**config.mk**
```make
export PLATFORM = ihp-sg13g2
export DESIGN_NAME = vend_fsm_param
export DESIGN_NICKNAME = d
export VERILOG_FILES = /design/src/rtl/vend_pkg.sv /design/src/rtl/vend_coin_decode.sv /design/src/rtl/vend_fsm_param.sv
export SDC_FILE = /design/constraint.sdc
export NUM_CORES = 1
export LEC_CHECK = 0
export ABC_CLOCK_PERIOD_IN_PS = 1400
export BUFFER_PORTS_ARGS = -buffer_cell sg13g2_buf_4
export CAP_MARGIN = 15
export CORE_UTILIZATION = 35
export DETAILED_ROUTE_END_ITERATION = 8
export SLEW_MARGIN = 5
export SYNTH_ARGS = -nofsm -noshare
export SYNTH_HDL_FRONTEND = slang
export SYNTH_SLANG_ARGS = --single-unit
```
**constraint.sdc**
```tcl
create_clock -name clk -period 1.4 [get_ports clk]
set_clock_uncertainty 0.05 [all_clocks]
set_input_delay 0.14 -clock clk [delete_from_list [all_inputs] [get_ports clk]]
set_output_delay 0.14 -clock clk [all_outputs]
set_load 0.01 [all_outputs]
```
**src/rtl/vend_pkg.sv**
```systemverilog
// Shared types and helpers for the parametrised vending controller.
// Holds the FSM state type and the coin-index to value mapping.
package vend_pkg;

  typedef enum logic [1:0] {
    StIdle,
    StCollect,
    StVend,
    StChange
  } state_t;

  localparam logic [1:0] COIN_IDX0 = 2'd0;
  localparam logic [1:0] COIN_IDX1 = 2'd1;
  localparam logic [1:0] COIN_IDX2 = 2'd2;
  localparam logic [1:0] COIN_IDX3 = 2'd3;

  function automatic int unsigned coin_value(input logic [1:0]  sel,
                                             input int unsigned v0,
                                             input int unsigned v1,
                                             input int unsigned v2,
                                             input int unsigned v3);
    int unsigned val;
    case (sel)
      COIN_IDX0: val = v0;
      COIN_IDX1: val = v1;
      COIN_IDX2: val = v2;
      default:   val = v3;
    endcase
    return val;
  endfunction

endpackage

```
**src/rtl/vend_coin_decode.sv**
```systemverilog
// Combinational coin decoder: maps coin_sel to its value and adds it to the
// current credit one bit wider than the credit so overflow is visible.
module vend_coin_decode
  import vend_pkg::*;
#(
  parameter int unsigned CREDIT_W = 6,
  parameter int unsigned VAL0     = 1,
  parameter int unsigned VAL1     = 2,
  parameter int unsigned VAL2     = 5,
  parameter int unsigned VAL3     = 10
) (
  input  logic [1:0]          coin_sel,
  input  logic [CREDIT_W-1:0] credit,
  output logic [CREDIT_W-1:0] credit_sum,
  output logic                overflow
);

  if (VAL0 >= (1 << CREDIT_W) || VAL1 >= (1 << CREDIT_W) ||
      VAL2 >= (1 << CREDIT_W) || VAL3 >= (1 << CREDIT_W)) begin : g_val_check
    $error("vend_coin_decode: coin values must fit in CREDIT_W bits");
  end

  logic [CREDIT_W:0] val_w;
  logic [CREDIT_W:0] sum_w;

  always_comb begin
    val_w = (CREDIT_W + 1)'(coin_value(coin_sel, VAL0, VAL1, VAL2, VAL3));
    sum_w = {1'b0, credit} + val_w;
  end

  assign credit_sum = sum_w[CREDIT_W-1:0];
  assign overflow   = sum_w[CREDIT_W];

endmodule

```
**src/rtl/vend_fsm_param.sv**
```systemverilog
// Vending controller: coin collection, one-cycle vend pulse, change handshake,
// stock tracking with saturating restock, and cancel/refund.
module vend_fsm_param
  import vend_pkg::*;
#(
  parameter int unsigned CREDIT_W   = 6,
  parameter int unsigned STOCK_W    = 4,
  parameter int unsigned VAL0       = 1,
  parameter int unsigned VAL1       = 2,
  parameter int unsigned VAL2       = 5,
  parameter int unsigned VAL3       = 10,
  parameter int unsigned PRICE      = 4,
  parameter int unsigned INIT_STOCK = 4
) (
  input  logic                clk,
  input  logic                rst,
  input  logic                coin_valid,
  input  logic [1:0]          coin_sel,
  input  logic                cancel,
  input  logic                restock,
  input  logic [STOCK_W-1:0]  restock_qty,
  input  logic                change_ready,
  output logic                vend,
  output logic                coin_reject,
  output logic                change_valid,
  output logic [CREDIT_W-1:0] change_amt,
  output logic [CREDIT_W-1:0] credit,
  output logic [STOCK_W-1:0]  stock,
  output logic                sold_out,
  output logic                busy
);

  if (PRICE < 1 || PRICE >= (1 << CREDIT_W)) begin : g_price_check
    $error("vend_fsm_param: PRICE must be in 1..2^CREDIT_W-1");
  end
  if (INIT_STOCK >= (1 << STOCK_W)) begin : g_stock_check
    $error("vend_fsm_param: INIT_STOCK must fit in STOCK_W bits");
  end

  localparam logic [CREDIT_W-1:0] PRICE_C      = CREDIT_W'(PRICE);
  localparam logic [STOCK_W-1:0]  INIT_STOCK_C = STOCK_W'(INIT_STOCK);

  state_t              state_q;
  logic [CREDIT_W-1:0] credit_q;
  logic [STOCK_W-1:0]  stock_q;
  logic                sold_out_q;
  logic                vend_q;
  logic                coin_reject_q;
  logic                change_valid_q;
  logic [CREDIT_W-1:0] change_amt_q;
  logic                busy_q;

  logic [CREDIT_W-1:0] credit_sum;
  logic                overflow;
  logic                accepting;
  logic                coin_ok;
  logic [CREDIT_W-1:0] remainder;
  logic [STOCK_W:0]    stock_sum;
  logic [STOCK_W-1:0]  stock_next;

  vend_coin_decode #(
    .CREDIT_W (CREDIT_W),
    .VAL0     (VAL0),
    .VAL1     (VAL1),
    .VAL2     (VAL2),
    .VAL3     (VAL3)
  ) u_coin_decode (
    .coin_sel   (coin_sel),
    .credit     (credit_q),
    .credit_sum (credit_sum),
    .overflow   (overflow)
  );

  assign accepting = (state_q == StIdle) || (state_q == StCollect);
  assign coin_ok   = coin_valid && accepting && (stock_q != '0) && !overflow && !cancel;
  assign remainder = credit_q - PRICE_C;

  // Restock and the vend decrement land on the same edge; saturate the net result.
  always_comb begin
    stock_sum = {1'b0, stock_q};
    if (restock) begin
      stock_sum = stock_sum + {1'b0, restock_qty};
    end
    if (state_q == StVend) begin
      stock_sum = stock_sum - (STOCK_W + 1)'(1);
    end
    stock_next = stock_sum[STOCK_W] ? '1 : stock_sum[STOCK_W-1:0];
  end

  always_ff @(posedge clk) begin
    if (rst) begin
      state_q        <= StIdle;
      credit_q       <= '0;
      stock_q        <= INIT_STOCK_C;
      sold_out_q     <= (INIT_STOCK_C == '0);
      vend_q         <= 1'b0;
      coin_reject_q  <= 1'b0;
      change_valid_q <= 1'b0;
      change_amt_q   <= '0;
      busy_q         <= 1'b0;
    end else begin
      vend_q        <= 1'b0;
      coin_reject_q <= coin_valid && !coin_ok;
      stock_q       <= stock_next;
      sold_out_q    <= (stock_next == '0);

      unique case (state_q)
        StIdle, StCollect: begin
          if (cancel && (state_q == StCollect)) begin
            state_q        <= StChange;
            change_valid_q <= 1'b1;
            change_amt_q   <= credit_q;
            busy_q         <= 1'b1;
          end else if (coin_ok) begin
            credit_q <= credit_sum;
            if (credit_sum >= PRICE_C) begin
              state_q <= StVend;
              vend_q  <= 1'b1;
              busy_q  <= 1'b1;
            end else begin
              state_q <= StCollect;
            end
          end
        end

        StVend: begin
          credit_q <= remainder;
          if (remainder != '0) begin
            state_q        <= StChange;
            change_valid_q <= 1'b1;
            change_amt_q   <= remainder;
            busy_q         <= 1'b1;
          end else begin
            state_q <= StIdle;
            busy_q  <= 1'b0;
          end
        end

        StChange: begin
          if (change_ready) begin
            state_q        <= StIdle;
            credit_q       <= '0;
            change_valid_q <= 1'b0;
            change_amt_q   <= '0;
            busy_q         <= 1'b0;
          end
        end

        default: begin
          state_q <= StIdle;
        end
      endcase
    end
  end

  assign vend         = vend_q;
  assign coin_reject  = coin_reject_q;
  assign change_valid = change_valid_q;
  assign change_amt   = change_amt_q;
  assign credit       = credit_q;
  assign stock        = stock_q;
  assign sold_out     = sold_out_q;
  assign busy         = busy_q;

endmodule

```
==> results by group, run 1 <==
Min path
  • Hold WC Path Type: input port to flip-flop
  • Hold Path Depth: 2

Drt
  • Drt via density: 5.70
  • Metal3 wire len: 2.90 mm
  • Final ANT Viol Nets: 0
  • Iter 0 DRT Violations: 99
  • Remaining DRCs: 0
  • Post-Route WL: 6.48 mm
  • DR WL/cell: a little over 20 um
  • Initial DRT Pass Iterations: 4
  • Via Count: 1784
  • Metal2 Routed Length: around 3.4 mm
  • Top sig layer: Metal4
  • WL Metal4: 170 um

STA
  • Least-Margin Pin Slew: 0.242 ns
  • FMAX: around 750 MHz
  • Finish-stage setup viols: 0
  • Final WS setup: 0.0734 ns
  • Max-slew violation count: 0
  • Relative slew slack: 0.903
  • Sum of negative setup slack: 0 ns
  • Final min period: 1.33 ns
  • Final Cycle Share: 0.948
  • Number of max-fanout violations in the final report: 0
  • Fin. Hold Viols: 0

Setup path
  • Register-to-register setup slack: roughly 0.073 ns
  • R2R depth: 7
  • Critical path required time: 1.41 ns
  • Critical path cell sequence: buf_1 -> nor4_1 -> a21oi_2 -> a21oi_1 -> mux2_2 -> a221oi_1 -> nor3_1
  • Worst Path Max Fanout: 7
  • CP max stage cell: nor4_1
  • Crit. End Element: flip-flop
  • Arr. time, crit path: 1.34 ns
  • Crit start category: flip-flop
  • Worst setup path category: flip-flop to flip-flop
  • CP max stage delay: 0.20 ns

Synthesis
  • Yosys top cell by area: dfrbpq_1
  • Post-synth cell types: 32
  • Avg Inst Size Synth: 13.6 um2
  • Post-synth top flop: dfrbpq_1
  • Cells after Synth: 237
  • Seq cells post-synth: 23
  • Seq/Total Area, Yosys: 0.349
  • Top-area cell type share of the netlist area: 0.349
  • Synthesized cell area: 3230 um2
  • Synth area leaders: dfrbpq_1 (35%), a21oi_1 (7.9%), nand2_1 (6.7%)
  • Warnings from Yosys: 1

Placement
  • Port bufs: 32
  • Dpl hpwl: between 5 and 6 mm
  • Routability congestion estimate: 0.471
  • Placement Setup Slack: 0.0454 ns
  • Post-DP Area: 3840 um2

Clock tree
  • Worst-path clk slew: 0.05 ns
  • CTS tree: done
  • Num CTS Buffers: 5
  • Clock latency on the worst-skew pair: 0.19 ns
  • Post-CTS Setup Bufs: 0
  • Root Buffer: buf_4
  • CTS resizes: 0
  • Sink Count: 23
  • CTS Hold Bufs: 0
  • CTS max path bufs: 2
  • H-tree Lvls: 2

Layout
  • Most frequent cells in the layout: buf_4 (37), nand2_1 (30), a21oi_1 (27)
  • Area Overhead vs Synth: 21.8%
  • Share of layout cells above drive strength 1: 0.150
  • Post-route design area: roughly 3900 um2
  • Ant. Diodes: 0
  • Commonest non-fill, non-tap cell in the layout: buf_4
  • Nets: 326

Global route
  • Total track usage: 0.0519
  • First-pass GRT wire length: 10.3 mm
  • Largest net degree at the start of global routing: 9
  • Number of global-route vias before repair: 1776
  • Initial antenna violation count: 0
  • Total grt overflow: 0

Floorplanning
  • Row count: 25
  • Core box area: around 9000 um2
  • Initial core utilization: 0.358
  • Chip height: 131 um
  • Die ar.: 17200 um2
  • # Taps: 0
  • Io pins: 33
  • Die span in x: 131 um

Pwr
  • Pwr Density: ~600 nW/um2
  • VDD IR max: ~0.0060 V
  • Leak: about 330 nW

Run status
  • Status: finished, final reports clean

Job
  • Max-Cap Viols: 0
Yosys cell counts, types with 5 or more instances:
| library cell | instances |
|---|---|
| nand2_1 | 30 |
| a21oi_1 | 28 |
| nor2_1 | 24 |
| dfrbpq_1 | 23 |
| o21ai_1 | 21 |
| inv_1 | 11 |
| nand3_1 | 11 |
| nor3_1 | 11 |
| nand2b_1 | 10 |
| a221oi_1 | 7 |
| nor2b_1 | 7 |
| xnor2_1 | 7 |
| a22oi_1 | 5 |
| or2_1 | 5 |
| xor2_1 | 5 |
layer usage:
metal	vias to the layer above	GRT usage
Metal5	-	0
Metal4	0	0
Metal3	33	0.0832
Metal2	780	0.131
Metal1	971	-
power breakdown:
group          internal, W  switching, W
Combinational     0.000418      0.000516
Clock             0.000134      0.000147
Sequential         0.00106     0.0000754
worst paths after layout:
path / start / endpoint
worst min-delay path: rst / credit[5]
worst max register to register: credit[0] / change_amt[3]
worst min register to register: change_amt[2] / change_amt[2]
worst max-delay path: credit[0] / change_amt[3]
worst max-delay path, delay by kind of cell, from the launching register on:
family	cells	cell delay [ns]
AOI/OAI and AO/OA	3	0.33
buffers and inverters	1	0.15
DFF	1	0.19
muxes	1	0.18
and+or+nand+nor	2	0.29
cell type report:
class                   instances  area (um2)
clock inverters                 1        5.44
multi-input cells             189        1820
repair buffers                 61         684
tie cells                      23         167
clock buffers                   5        72.6
flip-flops and latches         23        1130
inverters                      11        59.9
fillers                       587        5090
cell families after synthesis:
group,after synthesis,synth area share
compound gates,63,0.194
xor+xnor,12,0.0539
buf+inv,24,0.0893
flops,23,0.349
mux,4,0.0225
other cells,1,0.00225
simple gates,110,0.290
flip-flops by register name, indices dropped and copies added, names as in the netlist:
signal	cells
vend	1
sold_out	1
stock	4
state_q	2
coin_reject	1
change_amt	6
credit	6
change_valid	1
busy	1
per-stage QoR:
step                       util  hold slack (ns)  std cells  power (W)
final                     0.436           0.0482        313    0.00236
after global routing      0.436           0.0488        313    0.00251
after CTS                 0.434           0.0420        313    0.00236
after detailed placement  0.426            0.242        307    0.00207
after global placement    0.426            0.240        307    0.00206
after floorplan               -            0.176        259    0.00178
Power figures use the tool's default switching activity.
==> run 2: changes to the inputs <==
--- a/config.mk
+++ b/config.mk
@@ -5,6 +5,7 @@
 export SDC_FILE = /design/constraint.sdc
 export NUM_CORES = 1
 export LEC_CHECK = 0
+export ABC_AREA = 1
 export ABC_CLOCK_PERIOD_IN_PS = 1400
 export BUFFER_PORTS_ARGS = -buffer_cell sg13g2_buf_4
 export CAP_MARGIN = 15
@@ -13,4 +14,5 @@
 export SLEW_MARGIN = 5
 export SYNTH_ARGS = -nofsm -noshare
 export SYNTH_HDL_FRONTEND = slang
+export SYNTH_HIERARCHICAL = 1
 export SYNTH_SLANG_ARGS = --single-unit
==> results by group, run 2 <==
Run status
  • Status: finished with violations
  • Failing checks: negative setup slack

Setup path
  • Critical path cell sequence: nor2_2 -> nor2b_2 -> a21oi_2 -> nor2b_2 -> nor2b_2 -> nor3_2 -> nor4_2 -> nand2b_1 -> nand2_2 -> nand2_2 -> a21oi_2 -> nand3_1 -> a21oi_1
  • Crit start category: flip-flop
  • Stages on worst setup path: 13
  • FF-to-FF End: credit[1]
  • Delay-heaviest family, CP: simple AND/OR/NAND/NOR gates
  • Worst Setup SP: credit[0]
  • CP max stage cell: dfrbpq_2
  • CP endpoint: credit[1]
  • Worst Path Max Fanout: 3
  • Critical path required time: ~1.4 ns
  • R2R depth: 13
  • Arr. time, crit path: 1.45 ns
  • CP max stage delay: 0.19 ns
  • Crit. End Element: flip-flop
  • Buf/Inv on CP: 0
  • Worst setup path category: flip-flop to flip-flop
  • Worst R2R Start: credit[0]
  • Register-to-register setup slack: -0.03 ns
  • CP dominant cell by count: nor2b_2

Synthesis
  • Synth area leaders: dfrbpq_1 (42%), a21oi_1 (9.8%), nand2_1 (7.3%)
  • Post-synth top flop: dfrbpq_1
  • Warnings from Yosys: 4
  • Seq/Total Area, Yosys: 0.420
  • Synthesized cell area: 2680 um2
  • Seq cells post-synth: 23
  • Post-synth top cells: a21oi_1 (29), nand2_1 (27), dfrbpq_1 (23)
  • Most frequent cell after synthesis: a21oi_1
  • Post-synth cell types: 25
  • Yosys top cell by area: dfrbpq_1
  • Cells after Synth: 198
  • Top-area cell type share of the netlist area: 0.420
  • Avg Inst Size Synth: approximately 14 um2

Drt
  • Initial DRT Pass Iterations: 4
  • Iter 0 DRT Violations: 39
  • DR WL/cell: 18.7 um
  • Final ANT Viol Nets: 0
  • Remaining DRCs: 0
  • Drt via density: a little over 5
  • Post-Route WL: between 5 and 6 mm
  • Via Count: 1497

STA
  • Final min period: about 1.4 ns
  • Final WS setup: -0.0296 ns
  • FMAX: between 600 and 700 MHz
  • Relative slew slack: 0.928
  • Final Cycle Share: 1.02
  • Least-Margin Pin Slew: 0.180 ns
  • Number of max-fanout violations in the final report: 0
  • Max-slew violation count: 0
  • Fin. Hold Viols: 0
  • Sum of negative setup slack: -0.0982 ns
  • Finish-stage setup viols: 5
  • RSZ-0062 raised after global routing: yes

Global route
  • Largest net degree at the start of global routing: 9
  • First-pass GRT wire length: 8.27 mm
  • Initial antenna violation count: 0
  • Total track usage: 0.0475
  • Total grt overflow: 0
  • Number of global-route vias before repair: 1458

Placement
  • Dpl hpwl: 4.26 mm
  • Placed cells: approximately 270
  • Routability congestion estimate: 0.474
  • Port bufs: 32

Layout
  • Nets: 302
  • Commonest non-fill, non-tap cell in the layout: buf_4
  • Post-Layout Cell Count: 289
  • Area Overhead vs Synth: 39.8%
  • Ant. Diodes: 0
  • Most frequent cells in the layout: buf_4 (37), buf_1 (32), tiehi (23)
  • Share of layout cells above drive strength 1: 0.304

Clock tree
  • Num CTS Buffers: 5
  • CTS tree: done
  • Sink Count: 23
  • H-tree Lvls: 2
  • CTS Hold Bufs: 0
  • Worst-path clk slew: 0.05 ns
  • Root Buffer: buf_4
  • Clock latency on the worst-skew pair: 0.19 ns
  • CTS max path bufs: 2

Floorplanning
  • Row count: 22
  • Die ar.: approximately 15000 um2
  • Initial core utilization: 0.371
  • # Taps: 0
  • Io pins: 33
  • Die span in x: 123 um
  • Core box area: 7220 um2
  • Chip height: 123 um

Min path
  • Hold Path Depth: 2
  • Hold WC Path Type: input port to flip-flop
  • HP Start: rst

Job
  • Max-Cap Viols: 0

Pwr
  • VDD IR max: 0.00509 V
  • Pwr Density: 814 nW/um2
  • Leak: 233 nW
==> run 2: how the worst min path moves through the flow <==
| stage | slack [ns] | to |
|---|---|---|
| after detailed placement | 0.24 | change_amt[5] |
| after floorplan | 0.14 | change_valid |
| after global placement | 0.23 | change_amt[5] |
| final | 0.06 | change_valid |
| after global routing | 0.06 | stock[1] |
| after CTS | 0.06 | change_valid |
==> run 2: through the flow <==
step	instance area, um2	power, W	util	worst slack, ns	hold slack (ns)
after CTS	3580	0.00295	0.496	0.00863	0.0562
final	3750	0.00305	0.519	-0.0296	0.0617
after floorplan	2850	0.00210	-	-0.00694	0.143
after global placement	3470	0.00263	0.480	-0.0583	0.231
after global routing	3750	0.00327	0.519	-0.132	0.0554
after detailed placement	3470	0.00263	0.480	-0.0953	0.236
==> run 2: per-layer routing <==
layer / GRT usage / vias to the layer above / share of wire / wire length [um]
Metal1: - / 827 / - / -
Metal2: 0.110 / 655 / 0.54 / 2900
Metal3: 0.0828 / 15 / 0.45 / 2420
Metal4: 0 / 0 / 0.016 / 85
Metal5: 0 / - / 0 / 0
==> run 2: timing repair <==
item,in CTS,in global routing
setup endpoints to repair,9,18
gates resized for setup,3,30
cloned,0,0
endpoints found under the hold margin,0,0
pin swaps,0,9
setup buffers,2,7
==> run 2: area by class of cell <==
class                           count  area (um2)
Fill cell                         453        3480
Multi-Input combinational cell    144        1480
Sequential cell                    23        1140
Timing Repair Buffer               66         715
Inverter                           27         176
Tie cell                           23         167
Clock buffer                        5        72.6
Clock inverter                      1        5.44
==> run 2: logic make-up after synthesis <==
logic type | after synthesis | synth area share
XOR/XNOR | 13 | 0.0704
buffers and inverters | 30 | 0.0697
AO/OA/AOI/OAI | 48 | 0.169
AND/OR/NAND/NOR | 83 | 0.268
flip-flops | 23 | 0.420
other | 1 | 0.00271
==> run 2: report_power, final <==
| part | total, W | switching (W) | internal (W) |
|---|---|---|---|
| Combinational | 0.00148 | 0.000800 | 0.000681 |
| Clock | 0.000278 | 0.000144 | 0.000134 |
| Sequential | 0.00129 | 0.000115 | 0.00118 |
| Total | 0.00305 | 0.00106 | 0.00199 |
==> run 3: changes to the inputs <==
--- a/config.mk
+++ b/config.mk
@@ -5,7 +5,7 @@
 export SDC_FILE = /design/constraint.sdc
 export NUM_CORES = 1
 export LEC_CHECK = 0
-export ABC_AREA = 1
+export ABC_AREA = 0
 export ABC_CLOCK_PERIOD_IN_PS = 1400
 export BUFFER_PORTS_ARGS = -buffer_cell sg13g2_buf_4
 export CAP_MARGIN = 15
==> results by group, run 3 <==
Run status
  • Status: finished with violations
  • Failing checks: negative setup slack

STA
  • FMAX: 680 MHz
  • Final Cycle Share: 1.05
  • Max-slew violation count: 0
  • Number of max-fanout violations in the final report: 0
  • Final WS setup: -0.0713 ns
  • Least-Margin Pin Slew: 0.323 ns
  • Finish-stage setup viols: 4
  • Sum of negative setup slack: -0.231 ns
  • Relative slew slack: 0.871
  • Fin. Hold Viols: 0
  • RSZ-0062 raised after global routing: yes
  • Final min period: 1.47 ns

Placement
  • Dpl hpwl: 5.25 mm
  • Port bufs: 32
  • Routability congestion estimate: around 0.46

Synthesis
  • Synthesized cell area: 3180 um2
  • Seq/Total Area, Yosys: 0.354
  • Most frequent cell after synthesis: nor2_1
  • Cells after Synth: 230
  • Avg Inst Size Synth: 13.8 um2
  • Top-area cell type share of the netlist area: 0.354
  • Warnings from Yosys: 4
  • Post-synth top flop: dfrbpq_1
  • Synth area leaders: dfrbpq_1 (35%), o21ai_1 (6.6%), nor2_1 (5.7%)
  • Post-synth cell types: 34
  • Post-synth top cells: nor2_1 (25), dfrbpq_1 (23), o21ai_1 (23)
  • Yosys top cell by area: dfrbpq_1
  • Seq cells post-synth: 23

Drt
  • Via Count: 1900
  • Remaining DRCs: 0
  • Iter 0 DRT Violations: about 200
  • Drt via density: roughly 5.7
  • Post-Route WL: approximately 6.9 mm
  • DR WL/cell: a little over 20 um
  • Final ANT Viol Nets: 0
  • Initial DRT Pass Iterations: 4

Floorplanning
  • Die ar.: 17000 um2
  • Chip height: 130 um
  • Io pins: 33
  • Die span in x: 130 um
  • Initial core utilization: 0.369
  • Core box area: 8620 um2
  • Row count: 24
  • # Taps: 0

Setup path
  • Critical path required time: ~1.4 ns
  • R2R depth: 11
  • Worst Path Max Fanout: 5
  • CP max stage cell: dfrbpq_2
  • Crit start category: flip-flop
  • Crit. End Element: flip-flop
  • Critical path cell sequence: nand2_2 -> buf_1 -> a21oi_2 -> a21oi_2 -> buf_2 -> xnor2_1 -> nor4_2 -> nor4_2 -> nor2_2 -> nor2_2 -> a221oi_1
  • Worst Setup SP: credit[1]
  • Stages on worst setup path: 11
  • CP max stage delay: 0.22 ns
  • FF-to-FF End: state_q[0]
  • Worst R2R Start: credit[1]
  • Delay-heaviest family, CP: simple AND/OR/NAND/NOR gates
  • Worst setup path category: flip-flop to flip-flop
  • Register-to-register setup slack: -0.07 ns
  • Buf/Inv on CP: 2
  • CP endpoint: state_q[0]
  • Arr. time, crit path: 1.48 ns

Clock tree
  • CTS max path bufs: 2
  • CTS tree: done
  • Sink Count: 23
  • H-tree Lvls: 2
  • Worst-path clk slew: 0.05 ns
  • Num CTS Buffers: 5
  • Root Buffer: buf_4
  • Clock latency on the worst-skew pair: between 0.15 and 0.2 ns

Layout
  • Commonest non-fill, non-tap cell in the layout: buf_1
  • Nets: approximately 350
  • Most frequent cells in the layout: buf_1 (49), buf_4 (37), o21ai_1 (23), tiehi (23), nor2_1 (22)
  • Fill cell count: 560
  • Final Util: 0.495
  • Share of layout cells above drive strength 1: 0.226
  • Area Overhead vs Synth: 34.1%
  • Ant. Diodes: 0

Min path
  • Hold WC Path Type: input port to flip-flop

Global route
  • Initial antenna violation count: 0
  • Total track usage: 0.0571
  • Largest net degree at the start of global routing: 9
  • Number of global-route vias before repair: approximately 1900
  • First-pass GRT wire length: 11.3 mm
  • Total grt overflow: 0

Job
  • Max-Cap Viols: 0

Pwr
  • Pwr Density: about 800 nW/um2
  • VDD IR max: about 0.0062 V
  • Leak: 284 nW
## run 3: how the worst min path moves through the flow
stage	start	end	slack, ns	cells past startpoint
detailed placement	rst	stock[0]	0.24	2
floorplan	rst	stock[3]	0.15	1
global route	rst	stock[0]	0.02	2
CTS	rst	stock[0]	0.03	2
global placement	change_amt[0]	change_amt[0]	0.24	2
finish	rst	stock[0]	0.04	2
## run 3: logic make-up after synthesis
group,Yosys count,synth area share
simple gates,117,0.344
compound gates,55,0.175
flops,23,0.354
buf+inv,22,0.0707
xor+xnor,12,0.0547
other cells,1,0.00228
## run 3: area by class of cell
class                      instances  area, um2  area share
tie                               23        167      0.0391
clock buffer                       7       87.1      0.0204
inverter                          10       56.2      0.0132
clock inverter                     1       5.44     0.00127
sequential                        23       1130       0.265
timing repair buffer              88        887       0.208
multi-input combinational        184       1930       0.453
## run 3: power by group
part / internal, W / switching (W)
clock: 0.000150 / 0.000149
combinational: 0.000809 / 0.000920
sequential: 0.00119 / 0.000136
## run 3: stage by stage
step                hold slack (ns)  setup WS (ns)  area, um2  cells  total power, W
finish                       0.0353        -0.0713       4270    336         0.00336
global route                 0.0228         -0.170       4270    336         0.00361
CTS                          0.0279        -0.0195       4160    328         0.00329
detailed placement            0.239         -0.103       3960    313         0.00293
global placement              0.239        -0.0997       3960    313         0.00291
floorplan                     0.148         0.0273       3360    252         0.00235
## run 3: routing by layer
| layer | GRT usage | routed length [um] | part of all wire | vias to the layer above |
|---|---|---|---|---|
| Metal1 | - | - | - | 1023 |
| Metal4 | 0.00192 | 202 | 0.029 | 0 |
| Metal3 | 0.0857 | 2950 | 0.43 | 47 |
| Metal5 | 0 | 0 | 0 | - |
| Metal2 | 0.149 | 3700 | 0.54 | 830 |
## run 3: what timing repair did
action                                  4_1_cts  5_1_grt
resized for setup                            11       10
endpoints found under the setup margin       11       18
pin swaps                                    17        7
hold buffers                                  0        0
setup buffers                                 7        8
